File: src/rtl/uart_bus_pkg.sv
// Shared definitions for the 6502-style UART bus initiator.
package uart_bus_pkg;

  typedef logic [1:0] op_t;

  // Command op codes
  localparam op_t OP_RD  = 2'b00;
  localparam op_t OP_WR  = 2'b01;
  localparam op_t OP_PUT = 2'b10;
  localparam op_t OP_GET = 2'b11;

  // Peripheral register map
  localparam logic [1:0] REG_STATUS = 2'd0;
  localparam logic [1:0] REG_RXDATA = 2'd1;
  localparam logic [1:0] REG_TXDATA = 2'd2;

  // Status register bits
  localparam int unsigned ST_TX_FULL  = 0;
  localparam int unsigned ST_RX_EMPTY = 1;

  // FSM state encoding
  localparam logic [2:0] StIdle     = 3'd0;
  localparam logic [2:0] StWaitEdge = 3'd1;
  localparam logic [2:0] StPoll     = 3'd2;
  localparam logic [2:0] StXfer     = 3'd3;
  localparam logic [2:0] StResp     = 3'd4;

  // Status bit that blocks the transfer: tx_full for PUT, rx_empty for GET.
  function automatic logic [2:0] poll_bit(op_t op);
    return (op == OP_PUT) ? 3'(ST_TX_FULL) : 3'(ST_RX_EMPTY);
  endfunction

endpackage

File: src/rtl/uart_bus_master_if.sv
// Command/response handshake plus peripheral bus pins of the UART bus initiator.
interface uart_bus_master_if;
  import uart_bus_pkg::*;

  // Peripheral bus
  logic       phi2;
  logic       ncs;
  logic       rwb;
  logic [1:0] addr;
  logic [7:0] data_out;
  logic       data_oe;
  logic [7:0] data_in;

  // Command / response
  logic       cmd_valid;
  logic       cmd_ready;
  op_t        cmd_op;
  logic [1:0] cmd_addr;
  logic [7:0] cmd_wdata;
  logic       rsp_valid;
  logic [7:0] rsp_rdata;
  logic       rsp_err;

  modport master (
    output phi2, ncs, rwb, addr, data_out, data_oe, cmd_ready, rsp_valid, rsp_rdata, rsp_err,
    input  data_in, cmd_valid, cmd_op, cmd_addr, cmd_wdata
  );

  modport slave (
    input  phi2, ncs, rwb, addr, data_out, data_oe, cmd_ready, rsp_valid, rsp_rdata, rsp_err,
    output data_in, cmd_valid, cmd_op, cmd_addr, cmd_wdata
  );

endinterface

File: src/rtl/phi2_gen.sv
// Free-running phi2 generator: PHI2_HALF fabric clocks per half-period, low phase after reset.
module phi2_gen #(
  parameter int unsigned PHI2_HALF = 8
) (
  input  logic clk,
  input  logic reset,
  output logic phi2,
  output logic fall,
  output logic sample
);

  localparam int unsigned CntW = $clog2(PHI2_HALF);
  localparam logic [CntW-1:0] CntLast = CntW'(PHI2_HALF - 1);

  logic [CntW-1:0] cnt_q, cnt_d;
  logic            phi2_q, phi2_d;
  logic            wrap;

  // Phase counter wraps at PHI2_HALF-1 and toggles phi2.
  always_comb begin
    wrap   = (cnt_q == CntLast);
    cnt_d  = wrap ? '0 : cnt_q + CntW'(1);
    phi2_d = wrap ? ~phi2_q : phi2_q;
  end

  // Counter and phase registers.
  always_ff @(posedge clk or posedge reset) begin
    if (reset) begin
      cnt_q  <= '0;
      phi2_q <= 1'b0;
    end else begin
      cnt_q  <= cnt_d;
      phi2_q <= phi2_d;
    end
  end

  // The last high-phase clock both samples read data and launches the falling edge.
  assign phi2   = phi2_q;
  assign fall   = wrap & phi2_q;
  assign sample = wrap & phi2_q;

endmodule

File: src/rtl/uart_bus_master.sv
// Turns single-word commands into phi2 bus cycles; PUT/GET poll status before moving data.
module uart_bus_master
  import uart_bus_pkg::*;
#(
  parameter int unsigned PHI2_HALF = 8,
  parameter int unsigned MAX_POLLS = 255
) (
  input logic               clk,
  input logic               reset,
  uart_bus_master_if.master bus_io
);

  logic phi2, fall, sample;

  phi2_gen #(
    .PHI2_HALF(PHI2_HALF)
  ) u_phi2_gen (
    .clk   (clk),
    .reset (reset),
    .phi2  (phi2),
    .fall  (fall),
    .sample(sample)
  );

  logic [2:0] state_q, state_d;
  op_t        op_q, op_d;
  logic [1:0] caddr_q, caddr_d;
  logic [7:0] wdata_q, wdata_d;
  logic [7:0] poll_cnt_q, poll_cnt_d;
  logic       ncs_q, ncs_d;
  logic       rwb_q, rwb_d;
  logic [1:0] addr_q, addr_d;
  logic [7:0] data_out_q, data_out_d;
  logic       data_oe_q, data_oe_d;
  logic       cmd_ready_q, cmd_ready_d;
  logic       rsp_valid_q, rsp_valid_d;
  logic [7:0] rsp_rdata_q, rsp_rdata_d;
  logic       rsp_err_q, rsp_err_d;

  logic       xfer_rd;
  logic [1:0] xfer_addr;
  logic [8:0] poll_inc;
  logic       poll_busy;
  logic       start_xfer, finish;

  // Decode the data transfer cycle and the polled status bit from the latched command.
  always_comb begin
    xfer_rd = (op_q == OP_RD) || (op_q == OP_GET);
    case (op_q)
      OP_PUT:  xfer_addr = REG_TXDATA;
      OP_GET:  xfer_addr = REG_RXDATA;
      default: xfer_addr = caddr_q;
    endcase
    poll_inc  = {1'b0, poll_cnt_q} + 9'd1;
    poll_busy = bus_io.data_in[poll_bit(op_q)];
  end

  // Next-state logic: bus pins only change on the fall strobe that ends a cycle.
  always_comb begin
    state_d     = state_q;
    op_d        = op_q;
    caddr_d     = caddr_q;
    wdata_d     = wdata_q;
    poll_cnt_d  = poll_cnt_q;
    ncs_d       = ncs_q;
    rwb_d       = rwb_q;
    addr_d      = addr_q;
    data_out_d  = data_out_q;
    data_oe_d   = data_oe_q;
    cmd_ready_d = cmd_ready_q;
    rsp_valid_d = 1'b0;
    rsp_rdata_d = rsp_rdata_q;
    rsp_err_d   = rsp_err_q;
    start_xfer  = 1'b0;
    finish      = 1'b0;

    case (state_q)
      StIdle: begin
        if (bus_io.cmd_valid && cmd_ready_q) begin
          op_d        = bus_io.cmd_op;
          caddr_d     = bus_io.cmd_addr;
          wdata_d     = bus_io.cmd_wdata;
          poll_cnt_d  = '0;
          cmd_ready_d = 1'b0;
          state_d     = StWaitEdge;
        end
      end
      StWaitEdge: begin
        if (fall) begin
          if (op_q == OP_PUT || op_q == OP_GET) begin
            state_d   = StPoll;
            ncs_d     = 1'b0;
            rwb_d     = 1'b1;
            addr_d    = REG_STATUS;
            data_oe_d = 1'b0;
          end else begin
            start_xfer = 1'b1;
          end
        end
      end
      StPoll: begin
        // sample coincides with the fall strobe, so the next cycle is set up on this edge
        if (sample) begin
          if (!poll_busy) begin
            start_xfer = 1'b1;
          end else begin
            poll_cnt_d = poll_inc[7:0];
            if (poll_inc == 9'(MAX_POLLS)) begin
              finish      = 1'b1;
              rsp_err_d   = 1'b1;
              rsp_rdata_d = 8'h00;
            end
          end
        end
      end
      StXfer: begin
        if (sample) begin
          finish      = 1'b1;
          rsp_err_d   = 1'b0;
          rsp_rdata_d = rwb_q ? bus_io.data_in : 8'h00;
        end
      end
      StResp: begin
        state_d     = StIdle;
        cmd_ready_d = 1'b1;
      end
      default: state_d = StIdle;
    endcase

    if (start_xfer) begin
      state_d   = StXfer;
      ncs_d     = 1'b0;
      rwb_d     = xfer_rd;
      addr_d    = xfer_addr;
      data_oe_d = !xfer_rd;
      if (!xfer_rd) data_out_d = wdata_q;
    end

    // Bus returns to idle in the same update that raises rsp_valid.
    if (finish) begin
      state_d     = StResp;
      rsp_valid_d = 1'b1;
      ncs_d       = 1'b1;
      rwb_d       = 1'b1;
      data_oe_d   = 1'b0;
    end
  end

  // State and output registers.
  always_ff @(posedge clk or posedge reset) begin
    if (reset) begin
      state_q     <= StIdle;
      op_q        <= OP_RD;
      caddr_q     <= '0;
      wdata_q     <= '0;
      poll_cnt_q  <= '0;
      ncs_q       <= 1'b1;
      rwb_q       <= 1'b1;
      addr_q      <= '0;
      data_out_q  <= '0;
      data_oe_q   <= 1'b0;
      cmd_ready_q <= 1'b1;
      rsp_valid_q <= 1'b0;
      rsp_rdata_q <= '0;
      rsp_err_q   <= 1'b0;
    end else begin
      state_q     <= state_d;
      op_q        <= op_d;
      caddr_q     <= caddr_d;
      wdata_q     <= wdata_d;
      poll_cnt_q  <= poll_cnt_d;
      ncs_q       <= ncs_d;
      rwb_q       <= rwb_d;
      addr_q      <= addr_d;
      data_out_q  <= data_out_d;
      data_oe_q   <= data_oe_d;
      cmd_ready_q <= cmd_ready_d;
      rsp_valid_q <= rsp_valid_d;
      rsp_rdata_q <= rsp_rdata_d;
      rsp_err_q   <= rsp_err_d;
    end
  end

  assign bus_io.phi2      = phi2;
  assign bus_io.ncs       = ncs_q;
  assign bus_io.rwb       = rwb_q;
  assign bus_io.addr      = addr_q;
  assign bus_io.data_out  = data_out_q;
  assign bus_io.data_oe   = data_oe_q;
  assign bus_io.cmd_ready = cmd_ready_q;
  assign bus_io.rsp_valid = rsp_valid_q;
  assign bus_io.rsp_rdata = rsp_rdata_q;
  assign bus_io.rsp_err   = rsp_err_q;

endmodule

File: src/flat_wrapper.sv
// flat-port wrapper written by rule: the top's interface ports become plain ports
module uart_bus_master_flat import uart_bus_pkg::*;
#(
  parameter int unsigned PHI2_HALF = 8,
  parameter int unsigned MAX_POLLS = 255
)
  (clk, reset, bus_io_phi2, bus_io_ncs, bus_io_rwb, bus_io_addr, bus_io_data_out, bus_io_data_oe, bus_io_cmd_ready, bus_io_rsp_valid, bus_io_rsp_rdata, bus_io_rsp_err, bus_io_data_in, bus_io_cmd_valid, bus_io_cmd_op, bus_io_cmd_addr, bus_io_cmd_wdata);
  uart_bus_master_if bus_io_i ();
  input logic clk;
  input logic reset;
  output wire logic [$bits(bus_io_i.phi2)-1:0] bus_io_phi2;
  output wire logic [$bits(bus_io_i.ncs)-1:0] bus_io_ncs;
  output wire logic [$bits(bus_io_i.rwb)-1:0] bus_io_rwb;
  output wire logic [$bits(bus_io_i.addr)-1:0] bus_io_addr;
  output wire logic [$bits(bus_io_i.data_out)-1:0] bus_io_data_out;
  output wire logic [$bits(bus_io_i.data_oe)-1:0] bus_io_data_oe;
  output wire logic [$bits(bus_io_i.cmd_ready)-1:0] bus_io_cmd_ready;
  output wire logic [$bits(bus_io_i.rsp_valid)-1:0] bus_io_rsp_valid;
  output wire logic [$bits(bus_io_i.rsp_rdata)-1:0] bus_io_rsp_rdata;
  output wire logic [$bits(bus_io_i.rsp_err)-1:0] bus_io_rsp_err;
  input wire logic [$bits(bus_io_i.data_in)-1:0] bus_io_data_in;
  input wire logic [$bits(bus_io_i.cmd_valid)-1:0] bus_io_cmd_valid;
  input wire logic [$bits(bus_io_i.cmd_op)-1:0] bus_io_cmd_op;
  input wire logic [$bits(bus_io_i.cmd_addr)-1:0] bus_io_cmd_addr;
  input wire logic [$bits(bus_io_i.cmd_wdata)-1:0] bus_io_cmd_wdata;
  assign bus_io_phi2 = bus_io_i.phi2;
  assign bus_io_ncs = bus_io_i.ncs;
  assign bus_io_rwb = bus_io_i.rwb;
  assign bus_io_addr = bus_io_i.addr;
  assign bus_io_data_out = bus_io_i.data_out;
  assign bus_io_data_oe = bus_io_i.data_oe;
  assign bus_io_cmd_ready = bus_io_i.cmd_ready;
  assign bus_io_rsp_valid = bus_io_i.rsp_valid;
  assign bus_io_rsp_rdata = bus_io_i.rsp_rdata;
  assign bus_io_rsp_err = bus_io_i.rsp_err;
  assign bus_io_i.data_in = bus_io_data_in;
  assign bus_io_i.cmd_valid = bus_io_cmd_valid;
  assign bus_io_i.cmd_op = bus_io_cmd_op;
  assign bus_io_i.cmd_addr = bus_io_cmd_addr;
  assign bus_io_i.cmd_wdata = bus_io_cmd_wdata;
  uart_bus_master #(.PHI2_HALF(PHI2_HALF), .MAX_POLLS(MAX_POLLS)) u_core (.clk(clk), .reset(reset), .bus_io(bus_io_i));
endmodule
File: config.mk
export PLATFORM = ihp-sg13g2
export DESIGN_NAME = uart_bus_master_flat
export DESIGN_NICKNAME = d
export VERILOG_FILES = /design/src/rtl/uart_bus_pkg.sv /design/src/rtl/uart_bus_master_if.sv /design/src/rtl/phi2_gen.sv /design/src/rtl/uart_bus_master.sv /design/src/flat_wrapper.sv
export SDC_FILE = /design/constraint.sdc
export NUM_CORES = 1
export LEC_CHECK = 0
export BUFFER_PORTS_ARGS = -buffer_cell sg13g2_buf_4
export CAP_MARGIN = 40
export CORE_ASPECT_RATIO = 0.9
export CORE_MARGIN = 18
export CORE_UTILIZATION = 55
export DETAILED_ROUTE_END_ITERATION = 16
export PLACE_DENSITY = 0.81
export SYNTH_ARGS = -nofsm -noshare
export SYNTH_HDL_FRONTEND = slang
export SYNTH_SLANG_ARGS = --single-unit
export TNS_END_PERCENT = 30
File: constraint.sdc
create_clock -name clk -period 1.48 [get_ports clk]
set_input_delay 0.222 -clock clk [delete_from_list [all_inputs] [get_ports clk]]
set_output_delay 0.222 -clock clk [all_outputs]
set_load 0.05 [all_outputs]
==> results of run 1 <==
-- cell type report --
class | count | area share, %
clock buffers | 9 | 2.49
repair buffers | 65 | 15.8
multi-input cells | 147 | 31.1
inverters | 24 | 2.49
flip-flops and latches | 51 | 47.6
clock inverters | 5 | 0.519
-- worst register-to-register path, stage delays in order, from the launching register on --
cell and delay (ps):
dfrbpq_1 240, nand4_1 140, buf_4 110, xnor2_1 100, nand4_1 180, a21oi_2 170
buf_1 180, o21ai_1 90
-- metal layers --
layer	part of all wire (%)	global-route usage (%)
Metal2	55	18.4
Metal3	44	10.6
Metal4	0.92	0
Metal5	0	0
-- worst paths after layout --
kind                                       start                          to  slack (ps)  depth (start not counted)
setup reg to reg            u_core.poll_cnt_q[1]  u_core.bus_io.rsp_rdata[7]         150                          7
hold reg to reg            u_core.bus_io.addr[0]       u_core.bus_io.addr[0]         310                          2
max in group asynchronous                  reset  u_core.bus_io.rsp_rdata[6]         800                          4
hold / removal                 bus_io_data_in[4]  u_core.bus_io.rsp_rdata[4]         150                          3
min in group asynchronous                  reset           u_core.caddr_q[1]         290                          2
setup / recovery            u_core.poll_cnt_q[1]  u_core.bus_io.rsp_rdata[7]         150                          7
-- power by group --
group / switching [mW] / total [mW] / internal [mW]
registers: 0 / 1.83 / 1.83
logic: 0.0268 / 0.0600 / 0.0331
clock network: 0.282 / 0.516 / 0.234
-- logic make-up after synthesis --
| group | synth area share, % |
|---|---|
| DFF | 57.1 |
| buffers and inverters | 5.68 |
| AOI/OAI and AO/OA | 11.0 |
| muxes | 9.99 |
| and+or+nand+nor | 14.9 |
| xor gates and xnor gates | 1.33 |
-- cells in the final DEF (no fill, tap or decap), types with 4 or more instances in the layout --
master	synthesis	layout
a22oi_1	4	4
a221oi_1	5	5
nor2b_1	6	6
buf_2	3	4
buf_1	2	13
buf_4	2	57
mux2_1	23	23
nand3_1	5	5
or2_1	4	4
inv_1	24	29
dfrbpq_1	51	51
nand4_1	6	6
a21oi_1	6	6
o21ai_1	27	27
nand2_1	21	21
nor2_1	9	9
nor3_1	5	5
-- flip-flops by register name (all words and copies together) (netlist names) --
register                 flops
u_core.bus_io.data_out       8
u_core.bus_io.rsp_rdata      8
u_core.poll_cnt_q            8
u_core.wdata_q               8
u_core.state_q               3
u_core.u_phi2_gen.cnt_q      3
u_core.bus_io.addr           2
u_core.caddr_q               2
u_core.op_q                  2
u_core.bus_io.cmd_ready      1
u_core.bus_io.data_oe        1
u_core.bus_io.ncs            1
u_core.bus_io.rsp_err        1
u_core.bus_io.rsp_valid      1
u_core.bus_io.rwb            1
u_core.u_phi2_gen.phi2       1
-- cell usage after synthesis (2+ instances only) --
| library cell | instances | area, um2 |
|---|---|---|
| dfrbpq_1 | 51 | 2500 |
| o21ai_1 | 27 | 245 |
| inv_1 | 24 | 131 |
| mux2_1 | 23 | 417 |
| nand2_1 | 21 | 152 |
| nor2_1 | 9 | 65.3 |
| a21oi_1 | 6 | 54.4 |
| nand4_1 | 6 | 65.3 |
| nor2b_1 | 6 | 54.4 |
| a221oi_1 | 5 | 72.6 |
| nand3_1 | 5 | 45.4 |
| nor3_1 | 5 | 45.4 |
| a22oi_1 | 4 | 43.4 |
| or2_1 | 4 | 36.3 |
| a21o_1 | 3 | 38.1 |
| and2_1 | 3 | 27.2 |
| buf_2 | 3 | 27.2 |
| nor4_1 | 3 | 32.7 |
| or3_1 | 3 | 38.1 |
| xnor2_1 | 3 | 43.5 |
| a21oi_2 | 2 | 29.0 |
| buf_1 | 2 | 14.5 |
| buf_4 | 2 | 29.0 |
| buf_8 | 2 | 47.2 |
-- through the flow --
| stage | power, mW | hold WS, ps |
|---|---|---|
| floorplan | 1.88 | 279 |
| global placement | 1.92 | 290 |
| detailed placement | 1.92 | 292 |
| CTS | 2.42 | 140 |
| global route | 2.47 | 131 |
| finish | 2.41 | 149 |
==> flow_summary.toml, run 1 <==
[cts]
holdBufCountCts = 0
numCtsBuffers = 9
cts.sinks = 51
cts_tree = "built"
cts_max_path_buffers = 2
clock_latency_ps = 230
cts_setup_buffers = 0
postCtsResizedCells = 0
h-tree-depth = 3
clk_pin_slew_worst_paths_ps = 50
cts_root_buf = "buf_4"

[global_route]
antenna_found_initial = 0
grtUsageTotal_pct = 6.94
overflow = 0
grt_max_degree = 9
grt_pass1_wl_mm = 12.0
grt_pass1_vias = 1928

[sta]
hold_viol = 0
period_needed_ps = 1330
fin_ws_ps = 149
slew_violations = 0
fmax_mhz = 751
rsz0062_at_grt = "no"
slew-limit-headroom_pct = 87.8
drv_fanout = 0
tns_ps = 0
setup_violations = 0
finalClockSkew_ps = 3.19
tightest_slew_ps = 306
finalCritPeriodShare_pct = 89.9

[placed_design]
pre_cts_ws_ps = 70.4
routabilityCongestion = 0.495
placed_cell_area_um2 = 5070
dpl.cell_count = 286
place_hpwl_mm = 6.01
port_buffers = 47

[power]
power_density_nw_per_um2 = 459
p_leak_nw = 192
max-vdd-ir-drop_v = 0.00447

[drt]
drtIter0Drc = 75
vias_per_cell = 5.92
wl_metal2_mm = 4.06
metal3_wirelength_mm = 3.24
firstDrtPassIters = 4
wirelength_mm = 7.37
vias = 1781
postRouteAntennaNets = 0
wire_per_inst_um = 24.5
remaining_drc_errors = 0
metal4WireLength_um = 68

[critical_path]
startpoint_type = "register"
cp_max_fo = 7
critPathMaxStageDelay_ps = 240
end_kind = "register"
path_delay_family = "simple AND/OR/NAND/NOR gates"
cp.arrival_ps = 1440
crit_chain = "nand4_1 -> buf_4 -> xnor2_1 -> nand4_1 -> a21oi_2 -> buf_1 -> o21ai_1"
path_buf_inv = 2
crit_required_ps = 1590
crit_type = "register to register"
crit_top_cell = "nand4_1"
crit_path_top_delay_cell = "dfrbpq_1"

[synthesis]
synth-seq-cells = 51
synth_nets = 254
yosysWarnings = 1
yosysSeqAreaShare_pct = 57.1
ys.flop_type = "dfrbpq_1"
yosysUniqueCellTypes = 33
syn_area_um2 = 4380
syn_inst = 231
syn_area_per_cell_um2 = 19.0

[die]
row_count = 22
core_area_um2 = 7780
fp.dieW_um = 130
dieArea_um2 = 15700
die_height_um = 121
io_pins = 48
initial_core_util_pct = 56.2
tapCellCount = 0

[finish]
fin_util_pct = 67.4
nets = 321
multi_input_area_um2 = 1630
final_cell_area_um2 = 5250
layout.cells.non_filler = 301
antenna_cells = 0
area_delta_synth_final_pct = 19.8
drive_above_1_share_pct = 22.6
n_fill_cell = 373
seq_area_um2 = 2500

[hold_path]
worst_hold_path_type = "primary input to register"

[outcome]
run_status = "finished clean"

[flow_run]
cap_violations = 0
Note: power is estimated with default switching activity, not from simulation.
==> run 2, diff against run 1 <==
- CORE_UTILIZATION: 55 -> 59
- PLACE_DENSITY: 0.81 -> 0.86
- clock period: 1.48 -> 1.6 ns (I/O delays scaled with it)
==> run 2 against run 1 <==
Sequential cell count unchanged. Maximum frequency is 1.8% lower. Clock power shrank 8.1%. Combinational power fell by 6.5%. Sequential share of layout area is essentially flat. Final cell count grew 0.33%. Wire length grew 2.0%. Critical path type unchanged. Critical endpoint is now u_core.bus_io.rsp_rdata[5]. Largest cell class unchanged.
==> flow_summary.toml, run 2 (same netlist as run 1, synthesis figures left out) <==
[critical_path]
cp_max_fo = 7
crit_type = "register to register"
endpoint = "u_core.bus_io.rsp_rdata[5]"
r2r-end = "u_core.bus_io.rsp_rdata[5]"
path_buf_inv = 1
path_depth = 6
crit_start = "u_core.poll_cnt_q[1]"
crit_chain = "nand4_1 -> xnor2_1 -> nand4_1 -> a21oi_2 -> buf_1 -> o21ai_1"
crit_path_top_delay_cell = "dfrbpq_1"
critPathMaxStageDelay_ps = 240
end_kind = "register"
crit_required_ps = 1720
startpoint_type = "register"
rr_worst_depth = 6
cp.arrival_ps = 1470
r2r_slack_ps = 250
crit_top_cell = "nand4_1"
r2r_start = "u_core.poll_cnt_q[1]"
path_delay_family = "simple AND/OR/NAND/NOR gates"

[sta]
hold_viol = 0
setup_violations = 0
tns_ps = 0
whs_ps = 157
tightest_slew_ps = 357
period_needed_ps = 1350
drv_fanout = 0
finalClockSkew_ps = 5.89
rsz0062_at_grt = "no"
fin_ws_ps = 245
finalCritPeriodShare_pct = 84.7
slew_violations = 0
slew-limit-headroom_pct = 85.8
fmax_mhz = 738

[drt]
wirelength_mm = 7.51
vias = 1915
wire_per_inst_um = 24.9
postRouteAntennaNets = 0
vias_per_cell = 6.34
firstDrtPassIters = 4
remaining_drc_errors = 0
drtIter0Drc = 150

[placed_design]
place_hpwl_mm = 5.97
routabilityCongestion = 0.508
port_buffers = 47
pre_cts_ws_ps = 193
dpl.cell_count = 287
placed_cell_area_um2 = 5070

[cts]
clk_pin_slew_worst_paths_ps = 50
clock_latency_ps = 240
h-tree-depth = 3
postCtsResizedCells = 0
cts_max_path_buffers = 2
cts.sinks = 51
cts_root_buf = "buf_4"
holdBufCountCts = 0
cts_tree = "built"
numCtsBuffers = 9

[outcome]
run_status = "finished clean"

[finish]
layout.cells.non_filler = 302
antenna_cells = 0
nets = 322
multi_input_area_um2 = 1630
final_cell_mix = "buf_4 (56), dfrbpq_1 (51), inv_1 (29), o21ai_1 (27), mux2_1 (23)"
n_fill_cell = 302
drive_above_1_share_pct = 21.2
seq_area_um2 = 2500
area_delta_synth_final_pct = 19.7
final_cell_area_um2 = 5240
final_common_cell = "buf_4"
fin_util_pct = 73.2

[power]
power_density_nw_per_um2 = 425
p_total_mw = 2.23
p_leak_nw = 157
comb_power_share_pct = 2.5
p_seq_share_pct = 76.2
p_int_mw = 1.94
clkPwrFrac_pct = 21.3
swShare_pct = 12.7
max-vdd-ir-drop_v = 0.00736
switchingPower_mw = 0.283

[die]
core_area_um2 = 7160
tapCellCount = 0
dieArea_um2 = 14900
fp.dieW_um = 127
io_pins = 48
row_count = 21
initial_core_util_pct = 61.1
die_height_um = 118

[global_route]
overflow = 0
grt_max_degree = 9
grtUsageTotal_pct = 7.31
antenna_found_initial = 0
grt_pass1_vias = 1921
grt_pass1_wl_mm = 12.0

[flow_run]
cap_violations = 0

[hold_path]
worst_hold_path_type = "primary input to register"
min-delay-start = "bus_io_data_in[3]"
==> run 2: cell types whose count changed in the layout (fill, tap and decap cells not counted) <==
cell   delta
buf_4     -1
buf_2     -3
buf_1     +5
==> run 2: worst min-delay path by stage <==
| stage | end | slack [ps] | cells after the start |
|---|---|---|---|
| 4_1_cts | u_core.bus_io.rsp_rdata[3] | 150 | 3 |
| 5_1_grt | u_core.bus_io.rsp_rdata[4] | 140 | 3 |
| 3_3_place_gp | u_core.bus_io.addr[0] | 290 | 2 |
| 2_1_floorplan | u_core.u_phi2_gen.cnt_q[2] | 280 | 1 |
| 6_report | u_core.bus_io.rsp_rdata[3] | 160 | 3 |
| 3_5_place_dp | u_core.bus_io.rsp_rdata[4] | 290 | 2 |
==> run 2: power groups by stage <==
stage / Clock [mW] / Combinational, mW / Sequential, mW
2_1_floorplan: 0 / 0.0160 / 1.72
3_3_place_gp: 0 / 0.0550 / 1.72
3_5_place_dp: 0 / 0.0563 / 1.72
4_1_cts: 0.489 / 0.0567 / 1.70
5_1_grt: 0.535 / 0.0608 / 1.69
6_report: 0.474 / 0.0561 / 1.70
==> run 2: worst register-to-register path, stage by stage, from the launching register on <==
cell,delay [ps]
dfrbpq_1,240
nand4_1,190
xnor2_1,140
nand4_1,210
a21oi_2,180
buf_1,180
o21ai_1,100
==> run 2: cell type report <==
| class | instances | share of cell area [%] |
|---|---|---|
| clock inverter | 5 | 0.519 |
| clock buffer | 9 | 2.49 |
| multi-input combinational | 147 | 31.1 |
| timing repair buffer | 66 | 15.7 |
| inverter | 24 | 2.49 |
| sequential | 51 | 47.7 |
==> run 2: per-layer routing <==
layer   routed length (um)  vias up  track usage (%)
Metal4                 301        2            0.222
Metal1                   -      982                -
Metal2                3720      860             18.7
Metal5                   3        -                0
Metal3                3480       71             11.2
==> run 2: what timing repair did <==
action	in CTS	in global routing
setup endpoints to repair	0	1
endpoints found under the hold margin	0	0
setup buffers	0	1
